[config.mk]
export PLATFORM = ihp-sg13g2
export DESIGN_NAME = perf_uart_arbiter_flat
export DESIGN_NICKNAME = d
export VERILOG_FILES = /design/src/rtl/perf_uart_arbiter_if.sv /design/src/rtl/perf_uart_arbiter.sv /design/src/flat_wrapper.sv
export SDC_FILE = /design/constraint.sdc
export NUM_CORES = 1
export LEC_CHECK = 0
export BUFFER_PORTS_ARGS = -buffer_cell sg13g2_buf_1
export CAP_MARGIN = 20
export CORE_MARGIN = 20
export CORE_UTILIZATION = 30
export CTS_CLUSTER_SIZE = 4
export DETAILED_ROUTE_END_ITERATION = 10
export GPL_TIMING_DRIVEN = 0
export HOLD_SLACK_MARGIN = 0.15
export PLACE_DENSITY_LB_ADDON = 0.1
export SYNTH_ARGS = -nofsm -noshare
export SYNTH_HDL_FRONTEND = slang
export SYNTH_SLANG_ARGS = --single-unit
[constraint.sdc]
create_clock -name clk -period 1.7 [get_ports clk]
set_clock_uncertainty 0.15 [all_clocks]
set_input_delay 0.17 -clock clk [delete_from_list [all_inputs] [get_ports clk]]
set_output_delay 0.17 -clock clk [all_outputs]
set_load 0.03 [all_outputs]
[src/rtl/perf_uart_arbiter_if.sv]
`default_nettype none
// ============================================================================
// Module      : perf_uart_arbiter_if
// Description : Requester lanes and UART FIFO write port of the arbiter.
// Revision    : 1.0 - initial release
// ============================================================================
interface perf_uart_arbiter_if #(
    parameter int NREQ = 4
);
    logic [NREQ-1:0]   req_valid;
    logic [8*NREQ-1:0] req_data;
    logic [NREQ-1:0]   req_last;
    logic [NREQ-1:0]   req_ready;
    logic              full;
    logic [7:0]        data_o;
    logic              wr_en;
    logic [NREQ-1:0]   grant_o;
    logic              busy;
    logic [7:0]        abort_cnt;

    // Requesters plus the FIFO status side.
    modport master (
        output req_valid,
        output req_data,
        output req_last,
        output full,
        input  req_ready,
        input  data_o,
        input  wr_en,
        input  grant_o,
        input  busy,
        input  abort_cnt
    );

    // Arbiter side.
    modport slave (
        input  req_valid,
        input  req_data,
        input  req_last,
        input  full,
        output req_ready,
        output data_o,
        output wr_en,
        output grant_o,
        output busy,
        output abort_cnt
    );
endinterface
`default_nettype wire

[src/rtl/perf_uart_arbiter.sv]
`default_nettype none
// ============================================================================
// Module      : perf_uart_arbiter
// Description : Message-level round-robin arbiter with starvation watchdog
//               feeding a single UART TX FIFO byte port.
// Revision    : 1.0 - initial release
// ============================================================================
module perf_uart_arbiter #(
    parameter int NREQ    = 4,
    parameter int TIMEOUT = 1024
) (
    input  logic                clk,
    input  logic                rstn,
    perf_uart_arbiter_if.slave  bus
);
    localparam int c_ptr_w = (NREQ > 1) ? $clog2(NREQ) : 1;
    localparam int c_stv_w = (TIMEOUT > 2) ? $clog2(TIMEOUT) : 1;

    localparam logic [c_ptr_w:0]   c_nreq     = (c_ptr_w+1)'(NREQ);
    localparam logic [c_ptr_w-1:0] c_last_idx = c_ptr_w'(NREQ - 1);
    localparam logic [c_stv_w-1:0] c_stv_max  = c_stv_w'(TIMEOUT - 1);
    localparam logic [NREQ-1:0]    c_oh_one   = {{(NREQ-1){1'b0}}, 1'b1};

    localparam logic [0:0] c_idle = 1'b0;
    localparam logic [0:0] c_xfer = 1'b1;

    logic [0:0]         r_state;
    logic [c_ptr_w-1:0] r_ptr;
    logic [c_ptr_w-1:0] r_g;
    logic [c_stv_w-1:0] r_starve;
    logic [NREQ-1:0]    r_grant;
    logic [7:0]         r_data;
    logic               r_wr_en;
    logic [7:0]         r_abort_cnt;

    logic               w_any;
    logic [c_ptr_w-1:0] w_pick;
    logic [c_ptr_w-1:0] w_next_ptr;
    logic               w_own_valid;
    logic               w_own_last;
    logic [7:0]         w_own_data;
    logic               w_accept;
    logic               w_starved_out;

    // Rotating priority: the lowest offset from r_ptr with a valid lane wins,
    // so iterate from the farthest offset down and let nearer hits overwrite.
    always_comb begin : p_pick
        logic [c_ptr_w:0] v_sum;
        w_any  = |bus.req_valid;
        w_pick = r_ptr;
        v_sum  = '0;
        for (int k = NREQ - 1; k >= 0; k--) begin
            v_sum = {1'b0, r_ptr} + (c_ptr_w+1)'(k);
            if (v_sum >= c_nreq) begin
                v_sum = v_sum - c_nreq;
            end
            if (bus.req_valid[v_sum[c_ptr_w-1:0]]) begin
                w_pick = v_sum[c_ptr_w-1:0];
            end
        end
    end

    assign w_next_ptr    = (r_g == c_last_idx) ? '0 : r_g + 1'b1;
    assign w_own_valid   = bus.req_valid[r_g];
    assign w_own_last    = bus.req_last[r_g];
    assign w_own_data    = bus.req_data[{r_g, 3'b000} +: 8];
    assign w_accept      = (r_state == c_xfer) && w_own_valid && !bus.full;
    assign w_starved_out = (r_state == c_xfer) && !w_own_valid && (r_starve == c_stv_max);

    // Only the owner lane sees ready, and only while the FIFO has room.
    for (genvar i = 0; i < NREQ; i++) begin : g_ready
        assign bus.req_ready[i] = (r_state == c_xfer) && (r_g == c_ptr_w'(i)) && !bus.full;
    end

    always_ff @(posedge clk or negedge rstn) begin
        if (!rstn) begin
            r_state     <= c_idle;
            r_ptr       <= '0;
            r_g         <= '0;
            r_starve    <= '0;
            r_grant     <= '0;
            r_data      <= 8'h00;
            r_wr_en     <= 1'b0;
            r_abort_cnt <= 8'h00;
        end else begin
            r_wr_en <= 1'b0;
            case (r_state)
                c_idle: begin
                    if (w_any) begin
                        r_g      <= w_pick;
                        r_grant  <= c_oh_one << w_pick;
                        r_starve <= '0;
                        r_state  <= c_xfer;
                    end
                end
                c_xfer: begin
                    if (w_accept) begin
                        r_data   <= w_own_data;
                        r_wr_en  <= 1'b1;
                        r_starve <= '0;
                        if (w_own_last) begin
                            r_state <= c_idle;
                            r_grant <= '0;
                            r_ptr   <= w_next_ptr;
                        end
                    end else if (w_starved_out) begin
                        // Watchdog: drop the silent owner so others get a turn.
                        r_state  <= c_idle;
                        r_grant  <= '0;
                        r_ptr    <= w_next_ptr;
                        r_starve <= '0;
                        if (r_abort_cnt != 8'hFF) begin
                            r_abort_cnt <= r_abort_cnt + 8'h01;
                        end
                    end else if (!w_own_valid) begin
                        r_starve <= r_starve + 1'b1;
                    end
                end
                default: begin
                    r_state <= c_idle;
                end
            endcase
        end
    end

    assign bus.data_o    = r_data;
    assign bus.wr_en     = r_wr_en;
    assign bus.grant_o   = r_grant;
    assign bus.busy      = (r_state == c_xfer);
    assign bus.abort_cnt = r_abort_cnt;

endmodule
`default_nettype wire
[src/flat_wrapper.sv]
// flat-port wrapper written by rule: the top's interface ports become plain ports
module perf_uart_arbiter_flat 
#(
    parameter int NREQ    = 4,
    parameter int TIMEOUT = 1024
)
  (clk, rstn, bus_req_valid, bus_req_data, bus_req_last, bus_full, bus_req_ready, bus_data_o, bus_wr_en, bus_grant_o, bus_busy, bus_abort_cnt);
  perf_uart_arbiter_if #(.NREQ(NREQ)) bus_i ();
  input  logic clk;
  input  logic rstn;
  input wire logic [$bits(bus_i.req_valid)-1:0] bus_req_valid;
  input wire logic [$bits(bus_i.req_data)-1:0] bus_req_data;
  input wire logic [$bits(bus_i.req_last)-1:0] bus_req_last;
  input wire logic [$bits(bus_i.full)-1:0] bus_full;
  output wire logic [$bits(bus_i.req_ready)-1:0] bus_req_ready;
  output wire logic [$bits(bus_i.data_o)-1:0] bus_data_o;
  output wire logic [$bits(bus_i.wr_en)-1:0] bus_wr_en;
  output wire logic [$bits(bus_i.grant_o)-1:0] bus_grant_o;
  output wire logic [$bits(bus_i.busy)-1:0] bus_busy;
  output wire logic [$bits(bus_i.abort_cnt)-1:0] bus_abort_cnt;
  assign bus_i.req_valid = bus_req_valid;
  assign bus_i.req_data = bus_req_data;
  assign bus_i.req_last = bus_req_last;
  assign bus_i.full = bus_full;
  assign bus_req_ready = bus_i.req_ready;
  assign bus_data_o = bus_i.data_o;
  assign bus_wr_en = bus_i.wr_en;
  assign bus_grant_o = bus_i.grant_o;
  assign bus_busy = bus_i.busy;
  assign bus_abort_cnt = bus_i.abort_cnt;
  perf_uart_arbiter #(.NREQ(NREQ), .TIMEOUT(TIMEOUT)) u_core (.clk(clk), .rstn(rstn), .bus(bus_i));
endmodule
After elaboration in Yosys (flattened, before gate mapping)
Index checks and enable logic that the tools add are counted.
{"block": "op_classes", "n_lt_le_gt_ge": 9, "n_eq_ne": 10, "reduce_logical": 23, "mux": 41, "n_addsub": 10, "n_bitwise": 2, "shift": 2}
{"operator": "10-bit 2-to-1 mux", "n": 4}
{"operator": "32-bit by 6-bit indexed part select with 8-bit output", "n": 1}
{"operator": "2-bit 2-to-1 mux", "n": 12}
{"operator": "10-bit case mux with 2 select lines", "n": 1}
{"operator": "4-bit 2-to-1 mux", "n": 4}
{"operator": "2-bit by 3-bit < comparator with 1-bit output (second input constant)", "n": 5}
{"operator": "1-bit binary-select mux with 2-bit select", "n": 6}
{"operator": "1-bit logical AND", "n": 12}
{"operator": "1-bit 2-to-1 mux", "n": 12}
{"operator": "10-bit by 1-bit adder with 10-bit output (second input constant)", "n": 1}
{"operator": "10-bit == test (second input constant)", "n": 1}
{"operator": "3-bit >= comparator (second input constant)", "n": 3}
{"operator": "8-bit by 1-bit adder with 8-bit output (second input constant)", "n": 1}
{"operator": "8-bit inequality test (second input constant)", "n": 1}
{"operator": "4-bit case mux with 2 select lines", "n": 1}
{"operator": "2-bit by 1-bit subtractor with 2-bit output (second input constant)", "n": 4}
{"operator": "2-bit by 2-bit adder with 3-bit output (second input constant)", "n": 2}
{"operator": "3-bit inequality test (second input constant)", "n": 2}
{"operator": "2-bit AND reduction", "n": 3}
{"operator": "3-bit AND reduction", "n": 2}
{"operator": "2-bit == test (second input constant)", "n": 2}
{"operator": "2-bit by 1-bit inequality test with 1-bit output (second input constant)", "n": 2}
{"operator": "4-bit inequality test (second input constant)", "n": 1}
{"operator": "4-bit AND reduction", "n": 1}
{"operator": "11 further kinds", "n": 13}
{"block": "totals", "ff_bits": 36, "inputBits": 43, "word_cells": 105, "out_inout_bits": 26}

Longest topological paths before layout
Gate-level depths: netlist (run 1).
{"block": "logic_depth", "ltp_word": 12, "ltp_mapped": 7, "ltp_nobuf": 5}

Least setup slack after synthesis (run 1)
No wires, ideal clock.
{"block": "synth_path", "kind": "flip-flop to flip-flop", "startpoint": "register u_core.r_g[0]", "endpoint": "register u_core.r_abort_cnt[3] (netlist: u_core.bus.abort_cnt[3])", "setup_time_ns": 0.126, "required_ns": 1.424, "path_slack_ns": 0.307, "arrival_ns": 1.117, "path_buffers": 1, "stages_incl_launch_ff": 7, "period_less_slack_ns": 1.393, "path_cell_list": "dfrbpq_1 > buf_16 > mux4_1 > nand2b_2 > nor3_2 > nand4_1 > xnor2_1"}
{"block": "synth_via", "elab_chain_cells": 6, "elab_cells_between_ends": 9, "classes_between": "mux: 2; bitwise: 1; reduce/logical: 6"}
{"item": "start, declared", "line": "perf_uart_arbiter.sv:29", "rtl": "logic [c_ptr_w-1:0] r_g;"}
{"item": "start signal, assigned", "line": "perf_uart_arbiter.sv:90", "rtl": "r_g <= w_pick;"}
{"item": "1-bit binary-select mux with 2-bit select (*)", "line": "perf_uart_arbiter.sv:64", "rtl": "assign w_own_valid = bus.req_valid[r_g];"}
{"item": "1-bit 2-to-1 mux (not written as such) (*)", "line": "perf_uart_arbiter.sv:64"}
{"item": "1-bit zero test / 1-bit logical AND (equally long branches)", "line": "perf_uart_arbiter.sv:68, perf_uart_arbiter.sv:67"}
{"item": "1-bit logical AND, on equally long branches", "line": "perf_uart_arbiter.sv:68, perf_uart_arbiter.sv:67"}
{"item": "1-bit logical AND / 1-bit inverter (equally long branches)"}
{"item": "4-bit AND reduction (no line) (*)"}
{"item": "end signal, assigned", "line": "perf_uart_arbiter.sv:113", "rtl": "r_abort_cnt <= r_abort_cnt + 8'h01;"}
{"item": "end, declared", "line": "perf_uart_arbiter.sv:34", "rtl": "logic [7:0] r_abort_cnt;"}
Every way passes the cells marked *; elsewhere a longest branch is shown, timed or not. The select of a mux whose other input is x is not followed.
A chain may end at the register's enable or synchronous reset.

Worst setup path in the final report (run 1)
{"block": "layout_path", "startpoint": "register u_core.r_g[0]", "endpoint": "register u_core.r_ptr[1]"}
{"block": "layout_via", "elab_chain_cells": 7, "elab_cells_between_ends": 18, "classes_between": "add/sub: 1; eq/ne: 2; mux: 8; reduce/logical: 7"}
{"item": "1-bit binary-select mux with 2-bit select", "line": "perf_uart_arbiter.sv:64"}
{"item": "1-bit 2-to-1 mux (not written as such)", "line": "perf_uart_arbiter.sv:64"}
{"item": "1-bit zero test", "line": "perf_uart_arbiter.sv:68", "rtl": "assign w_starved_out = (r_state == c_xfer) && !w_own_valid && (r_starve == c_stv_max);"}
{"item": "1-bit logical AND (2 in series)", "line": "perf_uart_arbiter.sv:68"}
{"item": "2-bit nonzero test (no line)"}
{"item": "3-bit AND reduction (no line)"}
{"item": "end signal, assigned", "line": "perf_uart_arbiter.sv:104", "rtl": "r_ptr <= w_next_ptr;"}
{"item": "end signal, assigned", "line": "perf_uart_arbiter.sv:110", "rtl": "r_ptr <= w_next_ptr;"}
{"item": "end, declared", "line": "perf_uart_arbiter.sv:28", "rtl": "logic [c_ptr_w-1:0] r_ptr;"}
Parallel ways exist; a longest one is shown, timed or not. The select of a mux whose other input is x is not followed.

==> impl_metrics.env, run 1 <==
export IMPL_outcome="complete, no violations"
export IMPL_initial_utilization_pct=30.9
export IMPL_core_region_area_mm2=0.0123
export IMPL_fp_dieH_um=152
export IMPL_worstPathRequired_ns=1.67
export IMPL_critical_path_max_stage_delay_ns=0.25
export IMPL_drt_first_pass_iters=4
export IMPL_slew_violations=0
export IMPL_gp_congestion=0.526
export IMPL_setup_repair_after_global_routing_missed_its_margin="no"
export IMPL_via_count_of_the_first_global_routing_pass=1848
export IMPL_p_total_mw=3.32
export IMPL_worstSkewPairLatency_ns=0.23
export IMPL_floorplan_die_width_um=152
export IMPL_drtAntennaViolNets=0
export IMPL_grt_first_pass_wirelength_um=13200
export IMPL_average_via_count_per_standard_cell=5.95
export IMPL_number_of_port_buffers=67
export IMPL_post_route_period_util_pct=95.6
export IMPL_cts_inserted_buffers=9
export IMPL_timing_hold_worst_endpoint="u_core.bus.abort_cnt[5]$_DFFE_PN0P_"
export IMPL_timing_critical_path_fanout_max=8
export IMPL_static_leakage_power_nw=485
export IMPL_cts_sinks=36
export IMPL_worstSetupEndpointType="register"
export IMPL_cts_htree_levels=3
export IMPL_die_area_mm2=0.0232
export IMPL_clock_tree_root_cell="sg13g2_buf_4"
export IMPL_timing_rr_start="u_core.r_g[0]$_DFFE_PN0P_"
export IMPL_final_setup_tns_ns=0
export IMPL_timing_max_slew_rel_slack_pct=89.2
export IMPL_hold_path_class="reg -> reg"
export IMPL_syn_area_per_cell_um2=19.6
export IMPL_timing_final_setup_violations=0
export IMPL_postSynthRegisterBits=36
export IMPL_synth_area_leaders="sg13g2_dfrbpq_1 (47%), sg13g2_mux2_1 (11%), sg13g2_mux4_1 (10%)"
export IMPL_top_delay_family_on_crit_path="buffers and inverters"
export IMPL_worstRegToRegCells=8
export IMPL_max_cap_violations=0
export IMPL_area_growth_syn_to_layout_pct=29.1
export IMPL_postSynthCellCount=193
export IMPL_drt_drc_violations_left=0
export IMPL_worst_hold_start="u_core.bus.abort_cnt[5]$_DFFE_PN0P_"
export IMPL_floorplan_io_pins=69
export IMPL_yosysTopAreaCellShare_pct=46.6
export IMPL_finalInstanceArea_mm2=0.00489
export IMPL_synth_net_count=236
export IMPL_finalWorstPathRequiredPeriod_ns=1.63
export IMPL_grt_total_usage_pct=5.28
export IMPL_dp_hpwl_um=6680
export IMPL_worst_endpoint_arrival_ns=1.60
export IMPL_synthDominantAreaCellType="sg13g2_dfrbpq_1"
export IMPL_worst_slew_pin_slew_ns=0.270
export IMPL_power_per_cell_area_mw_per_mm2=679
export IMPL_chain_of_cells_forming_the_critical_path="buf_16, mux4_1, nand2_1, buf_2, buf_1, o21ai_1, buf_2, mux2_1"
export IMPL_regToRegSetupSlack_ns=0.07
export IMPL_detail_route_iter0_violations=105
export IMPL_grt_antenna_before_repair=0
export IMPL_drv_fanout=0
export IMPL_final_layout_net_count=348
export IMPL_whs_path_depth=1
export IMPL_startpoint_type="register"
export IMPL_antennaDiodeCount=0
export IMPL_wirelength_um=8870
export IMPL_clock_fmax_mhz=615
export IMPL_ir_worst_vdd_v=0.0107
export IMPL_largest_net_degree_at_the_start_of_global_routing=9
export IMPL_detailed_place_area_mm2=0.00435
export IMPL_cts_max_path_buffers=2
export IMPL_std_cell_rows=29
export IMPL_worst_r2r_endpoint="u_core.r_ptr[1]$_DFFE_PN0P_"
export IMPL_cts_tree="built"
export IMPL_synth_warnings=1
export IMPL_slowest_stage_cell_on_the_critical_path="sg13g2_mux4_1"
export IMPL_finalHoldWorstSlack_ns=0.152
export IMPL_routed_via_count=1826
export IMPL_finalHoldViolCount=0
export IMPL_worst_path_buf_inv=4
export IMPL_share_of_post_route_cells_with_drive_strength_above_1_pct=6.51
export IMPL_taps=0
export IMPL_global_route_overflow_total=0
export IMPL_ys_types=31
export IMPL_clk_transition_reported_paths_ns=0.05
export IMPL_path_class="reg -> reg"
export IMPL_wl_per_cell_um=28.9
export IMPL_synthesis_area_mm2=0.00378
export IMPL_timing_critical_path_mode_cell="sg13g2_buf_2"
export IMPL_synth_sequential_area_ratio_pct=46.6
## cell families after synthesis
family | share of synthesized area (%)
simple gates | 19.6
flops | 46.6
compound gates | 6.90
xor+xnor | 2.68
mux | 20.6
buf+inv | 3.64
## report_power, final
| group | internal (mW) | switching (mW) | total [mW] |
|---|---|---|---|
| Clock | 0.201 | 0.218 | 0.419 |
| Sequential | 1.45 | 0.0986 | 1.55 |
| Combinational | 0.696 | 0.649 | 1.35 |
## cells in the mapped netlist
master	count
sg13g2_nand2_1	14
sg13g2_nor2_1	11
sg13g2_and4_1	4
sg13g2_a221oi_1	1
sg13g2_xnor2_1	5
sg13g2_a21oi_1	2
sg13g2_or2_1	1
sg13g2_xor2_1	2
sg13g2_nand4_1	3
sg13g2_nand3b_1	3
sg13g2_nor4_1	4
sg13g2_buf_4	1
sg13g2_nor3_1	5
sg13g2_nand2b_1	5
sg13g2_dfrbpq_1	36
sg13g2_inv_1	7
sg13g2_nor3_2	1
sg13g2_a21o_1	7
sg13g2_and3_1	2
sg13g2_mux2_1	22
sg13g2_mux4_1	10
sg13g2_nand2b_2	1
sg13g2_nand3_1	8
sg13g2_buf_16	1
sg13g2_o21ai_1	13
sg13g2_and2_1	10
sg13g2_or3_1	1
sg13g2_a22oi_1	2
sg13g2_nor2b_1	6
sg13g2_buf_1	3
sg13g2_buf_2	2
## worst max-delay path by stage
stage                                    from                                  end  slack [ns]  cells after the start
detailed placement           bus_req_valid[3]          u_core.r_ptr[0]$_DFFE_PN0P_       -0.04                      8
finish              u_core.r_g[0]$_DFFE_PN0P_          u_core.r_ptr[1]$_DFFE_PN0P_        0.07                      8
floorplan           u_core.r_g[0]$_DFFE_PN0P_  u_core.bus.abort_cnt[3]$_DFFE_PN0P_        0.31                      6
CTS                 u_core.r_g[1]$_DFFE_PN0P_                     bus_req_ready[2]        0.01                      6
global placement    u_core.r_g[0]$_DFFE_PN0P_          u_core.r_ptr[1]$_DFFE_PN0P_        0.02                      6
global route        u_core.r_g[0]$_DFFE_PN0P_          u_core.r_ptr[1]$_DFFE_PN0P_       0.001                      8
## state kept, by name, indices dropped and copies added (netlist names)
name                  cells
u_core.bus.abort_cnt      8
u_core.bus.busy           1
u_core.bus.data_o         8
u_core.bus.grant_o        4
u_core.bus.wr_en          1
u_core.r_g                2
u_core.r_ptr              2
u_core.r_starve          10
## layout make-up
class / count / area, µm²
plain buffers: 7 / 99.8
multi-input cells: 143 / 1890
clock inverters: 4 / 21.8
flip-flops and latches: 36 / 1760
inverters: 7 / 38.1
fillers: 778 / 7370
repair buffers: 101 / 945
clock buffers: 9 / 131
## layer usage
| metal | track usage (%) | wire [µm] | vias to the layer above |
|---|---|---|---|
| Metal1 | - | - | 964 |
| Metal3 | 7.79 | 3570 | 12 |
| Metal4 | 0 | 43 | 0 |
| Metal2 | 14.1 | 5250 | 850 |
| Metal5 | 0 | 0 | - |
## through the flow
step	setup slack [ns]	std cells	util, %
global route	0.00136	307	39.9
CTS	0.0114	306	39.7
global placement	0.0217	260	34.8
floorplan	0.307	193	-
detailed placement	-0.0390	271	35.5
finish	0.0746	307	39.9
## cell usage in the layout, fill, tap and decap left out
cell	n
sg13g2_and3_1	2
sg13g2_buf_1	78
sg13g2_and2_1	10
sg13g2_nor3_1	5
sg13g2_nand2b_1	5
sg13g2_and4_1	4
sg13g2_mux4_1	10
sg13g2_nand2b_2	1
sg13g2_buf_16	1
sg13g2_or2_1	1
sg13g2_a21oi_1	2
sg13g2_inv_1	11
sg13g2_nor2b_1	6
sg13g2_or3_1	1
sg13g2_a22oi_1	2
sg13g2_nor2_2	1
sg13g2_nor4_1	4
sg13g2_mux2_1	22
sg13g2_nor2_1	10
sg13g2_nand2_1	14
sg13g2_o21ai_1	13
sg13g2_dlygate4sd3_1	22
sg13g2_xor2_1	2
sg13g2_nor3_2	1
sg13g2_xnor2_1	5
sg13g2_buf_2	5
sg13g2_nand4_1	3
sg13g2_a221oi_1	1
sg13g2_nand3_1	8
sg13g2_dfrbpq_1	36
sg13g2_nand3b_1	3
sg13g2_a21o_1	7
sg13g2_buf_4	11
## worst reg2reg max path, stage delays in order, from the launching register on
cell,delay (ns)
sg13g2_dfrbpq_1,0.21
sg13g2_buf_16,0.09
sg13g2_mux4_1,0.25
sg13g2_nand2_1,0.09
sg13g2_buf_2,0.11
sg13g2_buf_1,0.19
sg13g2_o21ai_1,0.13
sg13g2_buf_2,0.12
sg13g2_mux2_1,0.16
## what timing repair did
action,CTS,global route
pin swaps,0,1
hold buffers,22,0
setup buffers,0,1
gates resized for setup,1,4
setup endpoints to repair,1,6
hold endpoints to repair,11,0
(Power assumes the default switching activity.)
==> run 2, diff against run 1 <==
CORE_UTILIZATION = 53   (was 30)
TNS_END_PERCENT = 50   (was unset)
==> impl_metrics.env, run 2 (same netlist as run 1, synthesis figures left out) <==
export IMPL_outcome="complete, no violations"
export IMPL_floorplan_die_width_um=125
export IMPL_routed_via_count=1759
export IMPL_hold_path_class="in -> reg"
export IMPL_via_count_of_the_first_global_routing_pass=1883
export IMPL_static_leakage_power_nw=153
export IMPL_share_of_post_route_cells_with_drive_strength_above_1_pct=6.10
export IMPL_busiest_layer="Metal2"
export IMPL_floorplan_io_pins=69
export IMPL_number_of_port_buffers=67
export IMPL_wl_metal2_um=4080
export IMPL_initial_utilization_pct=56.8
export IMPL_number_of_flip_flops_under_the_largest_register_name=10
export IMPL_route_metal3_wl_um=3740
export IMPL_groute_layer_metal3_usage_pct=12.2
export IMPL_top_delay_family_on_crit_path="multiplexers"
export IMPL_die_area_mm2=0.0155
export IMPL_timing_final_setup_violations=0
export IMPL_ir_worst_vdd_v=0.00484
export IMPL_top_register="u_core.r_starve"
export IMPL_chain_of_cells_forming_the_critical_path="buf_16, mux4_1, nand2_1, buf_2, buf_1, o21ai_1, mux2_1"
export IMPL_cts_sinks=36
export IMPL_p_total_mw=3.24
export IMPL_timing_rr_start="u_core.r_g[0]$_DFFE_PN0P_"
export IMPL_cts_inserted_buffers=9
export IMPL_startpoint_type="register"
export IMPL_wl_per_cell_um=26.6
export IMPL_gr_usage_metal4_pct=0
export IMPL_clock_tree_root_cell="sg13g2_buf_4"
export IMPL_worst_slew_pin_slew_ns=0.269
export IMPL_slew_violations=0
export IMPL_whs_path_depth=3
export IMPL_wirelength_um=7860
export IMPL_metal4_routed_wl_um=42
export IMPL_timing_critical_path_fanout_max=8
export IMPL_global_route_usage_metal2_pct=17.1
export IMPL_finalHoldViolCount=0
export IMPL_grt_antenna_before_repair=0
export IMPL_worstRegToRegCells=7
export IMPL_cts_tree="built"
export IMPL_gp_congestion=0.590
export IMPL_finish_utilization_pct=70.3
export IMPL_detail_route_iter0_violations=87
export IMPL_fp_dieH_um=125
export IMPL_worstSkewPairLatency_ns=0.23
export IMPL_drv_fanout=0
export IMPL_grt_first_pass_wirelength_um=12500
export IMPL_finalHoldWorstSlack_ns=0.151
export IMPL_cts_htree_levels=3
export IMPL_max_cap_violations=0
export IMPL_area_growth_syn_to_layout_pct=23.9
export IMPL_power_per_cell_area_mw_per_mm2=691
export IMPL_largest_net_degree_at_the_start_of_global_routing=9
export IMPL_antennaDiodeCount=0
export IMPL_post_route_period_util_pct=93.4
export IMPL_worstSetupEndpointType="register"
export IMPL_layout_commonest_cell="sg13g2_buf_1"
export IMPL_dp_hpwl_um=6210
export IMPL_clk_transition_reported_paths_ns=0.04
export IMPL_worst_endpoint_arrival_ns=1.55
export IMPL_finalWorstPathRequiredPeriod_ns=1.59
export IMPL_worstPathRequired_ns=1.66
export IMPL_drt_drc_violations_left=0
export IMPL_worst_hold_start="bus_req_data[26]"
export IMPL_clock_fmax_mhz=630
export IMPL_final_cell_mix="sg13g2_buf_1 (78), sg13g2_dfrbpq_1 (36), sg13g2_mux2_1 (22)"
export IMPL_regToRegSetupSlack_ns=0.11
export IMPL_final_setup_tns_ns=0
export IMPL_cts_max_path_buffers=2
export IMPL_timing_max_slew_rel_slack_pct=89.3
export IMPL_core_region_area_mm2=0.00667
export IMPL_worst_path_buf_inv=3
export IMPL_taps=0
export IMPL_path_class="reg -> reg"
export IMPL_drt_first_pass_iters=4
export IMPL_timing_hold_worst_endpoint="u_core.bus.data_o[2]$_DFFE_PN0P_"
export IMPL_critical_path_max_stage_delay_ns=0.24
export IMPL_grt_total_usage_pct=7.19
export IMPL_final_layout_net_count=336
export IMPL_drtAntennaViolNets=0
export IMPL_std_cell_rows=21
export IMPL_worst_r2r_endpoint="u_core.r_ptr[1]$_DFFE_PN0P_"
export IMPL_global_route_overflow_total=0
export IMPL_slowest_stage_cell_on_the_critical_path="sg13g2_mux4_1"
export IMPL_average_via_count_per_standard_cell=5.96
export IMPL_setup_repair_after_global_routing_missed_its_margin="no"
run 2: cell types whose count changed in the layout (fill, tap and decap cells not counted), sizes merged:
cell / before / now
dlygate4sd3: 22 / 11
buf: 95 / 94
run 2: timing repair:
item                                    in CTS  in global routing
setup buffers                                0                  0
endpoints found under the setup margin       0                  4
hold buffers                                10                  1
endpoints found under the hold margin       10                  1
gates resized for setup                      0                  3
run 2: cell type report:
class	instances	area, µm²
sequential	36	1760
buffer	7	99.8
clock inverter	4	21.8
fill	308	1980
multi-input combinational	143	1880
inverter	7	38.1
clock buffer	9	131
timing repair buffer	89	751
run 2: worst reg2reg max path: stages, from the launching register on:
cell,delay (ns)
sg13g2_dfrbpq_1,0.20
sg13g2_buf_16,0.09
sg13g2_mux4_1,0.24
sg13g2_nand2_1,0.08
sg13g2_buf_2,0.10
sg13g2_buf_1,0.18
sg13g2_o21ai_1,0.22
sg13g2_mux2_1,0.20
run 2: where the power goes:
part           internal, mW  total [mW]  switching [mW]
clock network         0.201       0.404           0.203
registers              1.45        1.55           0.100
logic                 0.654        1.28           0.627
total                  2.31        3.24           0.930
run 2: worst max-delay path by stage:
stage,startpoint,end,slack (ns),cells past startpoint
floorplan,u_core.r_g[0]$_DFFE_PN0P_,u_core.bus.abort_cnt[3]$_DFFE_PN0P_,0.31,6
global placement,u_core.r_g[0]$_DFFE_PN0P_,u_core.r_ptr[0]$_DFFE_PN0P_,0.13,6
detailed placement,bus_req_valid[3],u_core.r_ptr[1]$_DFFE_PN0P_,-0.02,8
CTS,u_core.r_g[0]$_DFFE_PN0P_,bus_req_ready[1],0.004,6
global route,u_core.r_g[0]$_DFFE_PN0P_,u_core.r_ptr[1]$_DFFE_PN0P_,0.003,6
finish,u_core.r_g[0]$_DFFE_PN0P_,u_core.r_ptr[1]$_DFFE_PN0P_,0.11,7
run 2: metal layers:
layer | vias up | part of all wire [%]
Metal5 | - | 0
Metal4 | 0 | 0.53
Metal3 | 11 | 48
Metal2 | 808 | 52
Metal1 | 940 | -
run 2: stage by stage:
| stage | worst slack (ns) | area (µm²) | std cells |
|---|---|---|---|
| floorplan | 0.307 | 3780 | 193 |
| global placement | 0.126 | 4270 | 260 |
| detailed placement | -0.0170 | 4350 | 271 |
| CTS | 0.00397 | 4670 | 294 |
| global route | 0.00291 | 4690 | 295 |
| finish | 0.112 | 4690 | 295 |
==> run 3, diff against run 2 <==
--- a/config.mk
+++ b/config.mk
@@ -16,2 +16,3 @@
 export PLACE_DENSITY_LB_ADDON = 0.1
+export SLEW_MARGIN = 30
 export SYNTH_ARGS = -nofsm -noshare
--- a/constraint.sdc
+++ b/constraint.sdc
@@ -4,2 +4,2 @@
 set_output_delay 0.17 -clock clk [all_outputs]
-set_load 0.03 [all_outputs]
+set_load 0.01 [all_outputs]
==> impl_metrics.env, run 3 (same netlist as run 1, synthesis figures left out) <==
export IMPL_outcome="complete, no violations"
export IMPL_static_leakage_power_nw=153
export IMPL_taps=0
export IMPL_place_worst_setup_slack_ns=-0.0170
export IMPL_core_region_area_mm2=0.00667
export IMPL_antennaDiodeCount=0
export IMPL_non_filler_instances=295
export IMPL_hold_path_class="in -> reg"
export IMPL_floorplan_io_pins=69
export IMPL_share_of_post_route_cells_with_drive_strength_above_1_pct=5.76
export IMPL_setup_repair_after_global_routing_missed_its_margin="no"
export IMPL_layout_commonest_cell="sg13g2_buf_1"
export IMPL_regToRegSetupSlack_ns=0.11
export IMPL_initial_utilization_pct=56.8
export IMPL_floorplan_die_width_um=125
export IMPL_post_route_worst_setup_slack_ns=0.112
export IMPL_clock_fmax_mhz=630
export IMPL_detail_route_iter0_violations=87
export IMPL_gr_usage_metal4_pct=0
export IMPL_slew_violations=0
export IMPL_wirelength_um=7860
export IMPL_max_cap_violations=0
export IMPL_routed_via_count=1759
export IMPL_largest_net_degree_at_the_start_of_global_routing=9
export IMPL_timing_max_slew_rel_slack_pct=89.3
export IMPL_gp_congestion=0.590
export IMPL_die_area_mm2=0.0155
export IMPL_timing_rr_start="u_core.r_g[0]$_DFFE_PN0P_"
export IMPL_number_of_port_buffers=67
export IMPL_busiest_layer="Metal2"
export IMPL_cts_max_path_buffers=2
export IMPL_worstPathRequired_ns=1.66
export IMPL_power_per_cell_area_mw_per_mm2=664
export IMPL_clk_transition_reported_paths_ns=0.04
export IMPL_worst_hold_start="bus_req_data[26]"
export IMPL_startpoint_type="register"
export IMPL_average_via_count_per_standard_cell=5.96
export IMPL_worst_endpoint_arrival_ns=1.55
export IMPL_fp_dieH_um=125
export IMPL_worstSkewPairLatency_ns=0.23
export IMPL_final_cell_mix="sg13g2_buf_1 (79), sg13g2_dfrbpq_1 (36), sg13g2_mux2_1 (22)"
export IMPL_drt_first_pass_iters=4
export IMPL_timing_final_setup_violations=0
export IMPL_finalHoldViolCount=0
export IMPL_cts_tree="built"
export IMPL_finalWorstPathRequiredPeriod_ns=1.59
export IMPL_groute_layer_metal3_usage_pct=12.2
export IMPL_drt_drc_violations_left=0
export IMPL_numPlacedInstances=271
export IMPL_timing_critical_path_fanout_max=8
export IMPL_post_route_period_util_pct=93.4
export IMPL_worstSetupEndpointType="register"
export IMPL_worst_slew_pin_slew_ns=0.269
export IMPL_finalHoldWorstSlack_ns=0.152
export IMPL_cp_startpoint="u_core.r_g[0]$_DFFE_PN0P_"
export IMPL_area_growth_syn_to_layout_pct=23.8
export IMPL_number_of_flip_flops_under_the_largest_register_name=10
export IMPL_drv_fanout=0
export IMPL_ir_worst_vdd_v=0.00456
export IMPL_path_class="reg -> reg"
export IMPL_cts_inserted_buffers=9
export IMPL_std_cell_rows=21
export IMPL_final_layout_net_count=336
export IMPL_global_route_usage_metal2_pct=17.1
export IMPL_drtAntennaViolNets=0
export IMPL_dp_hpwl_um=6210
export IMPL_via_count_of_the_first_global_routing_pass=1883
export IMPL_global_route_overflow_total=0
export IMPL_grt_total_usage_pct=7.19
export IMPL_top_register="u_core.r_starve"
export IMPL_cts_htree_levels=3
export IMPL_grt_first_pass_wirelength_um=12500
export IMPL_wl_per_cell_um=26.6
export IMPL_clock_tree_root_cell="sg13g2_buf_4"
export IMPL_grt_antenna_before_repair=0
export IMPL_cts_sinks=36
==> run 3: changes by cell type in the layout (fill, tap and decap cells not counted) <==
cell and change:
sg13g2_buf_1 +1, sg13g2_buf_2 -1
==> run 3: power by group <==
part           switching [mW]  internal (mW)  total, mW
clock network           0.203          0.201      0.404
registers               0.100           1.45       1.55
logic                   0.505          0.651       1.16
==> run 3: timing repair <==
item / CTS / global route
setup endpoints to repair: 0 / 4
endpoints found under the hold margin: 10 / 1
hold buffers: 10 / 1
setup buffers: 0 / 0
resized for setup: 0 / 2
==> run 3: metal layers <==
metal	vias up	routed length, µm
Metal2	808	4070
Metal4	0	42
Metal1	940	-
Metal3	11	3740
Metal5	-	0
==> run 3: through the flow <==
step / cell area (µm²) / total power, mW / TNS [ns] / util [%]
detailed placement: 4350 / 2.67 / -0.0295 / 65.3
CTS: 4670 / 3.13 / 0 / 70.0
global route: 4690 / 3.28 / 0 / 70.3
floorplan: 3780 / 2.37 / 0 / -
finish: 4690 / 3.11 / 0 / 70.3
global placement: 4270 / 2.64 / 0 / 64.1
==> run 3: path summary, 6_finish.rpt <==
kind                                                        to  cells after the start
max reg2reg                        u_core.r_ptr[1]$_DFFE_PN0P_                      7
min in group asynchronous       u_core.r_starve[5]$_DFFE_PN0P_                      3
max in group asynchronous       u_core.r_starve[8]$_DFFE_PN0P_                      4
min                           u_core.bus.data_o[2]$_DFFE_PN0P_                      3
max                                u_core.r_ptr[1]$_DFFE_PN0P_                      7
min reg2reg                u_core.bus.abort_cnt[3]$_DFFE_PN0P_                      1
==> run 3: worst max-delay path, cell delays in order (launching register included) <==
cell and delay (ns):
sg13g2_dfrbpq_1 0.20, sg13g2_buf_16 0.09, sg13g2_mux4_1 0.24, sg13g2_nand2_1 0.08, sg13g2_buf_2 0.10, sg13g2_buf_1 0.18, sg13g2_o21ai_1 0.22, sg13g2_mux2_1 0.20
==> run 3: cell type report <==
type	instances	area, µm²
Multi-Input combinational cell	143	1880
Inverter	7	38.1
Clock buffer	9	131
Timing Repair Buffer	89	749
Fill cell	308	1980
Sequential cell	36	1760
Buffer	7	99.8
Clock inverter	4	21.8
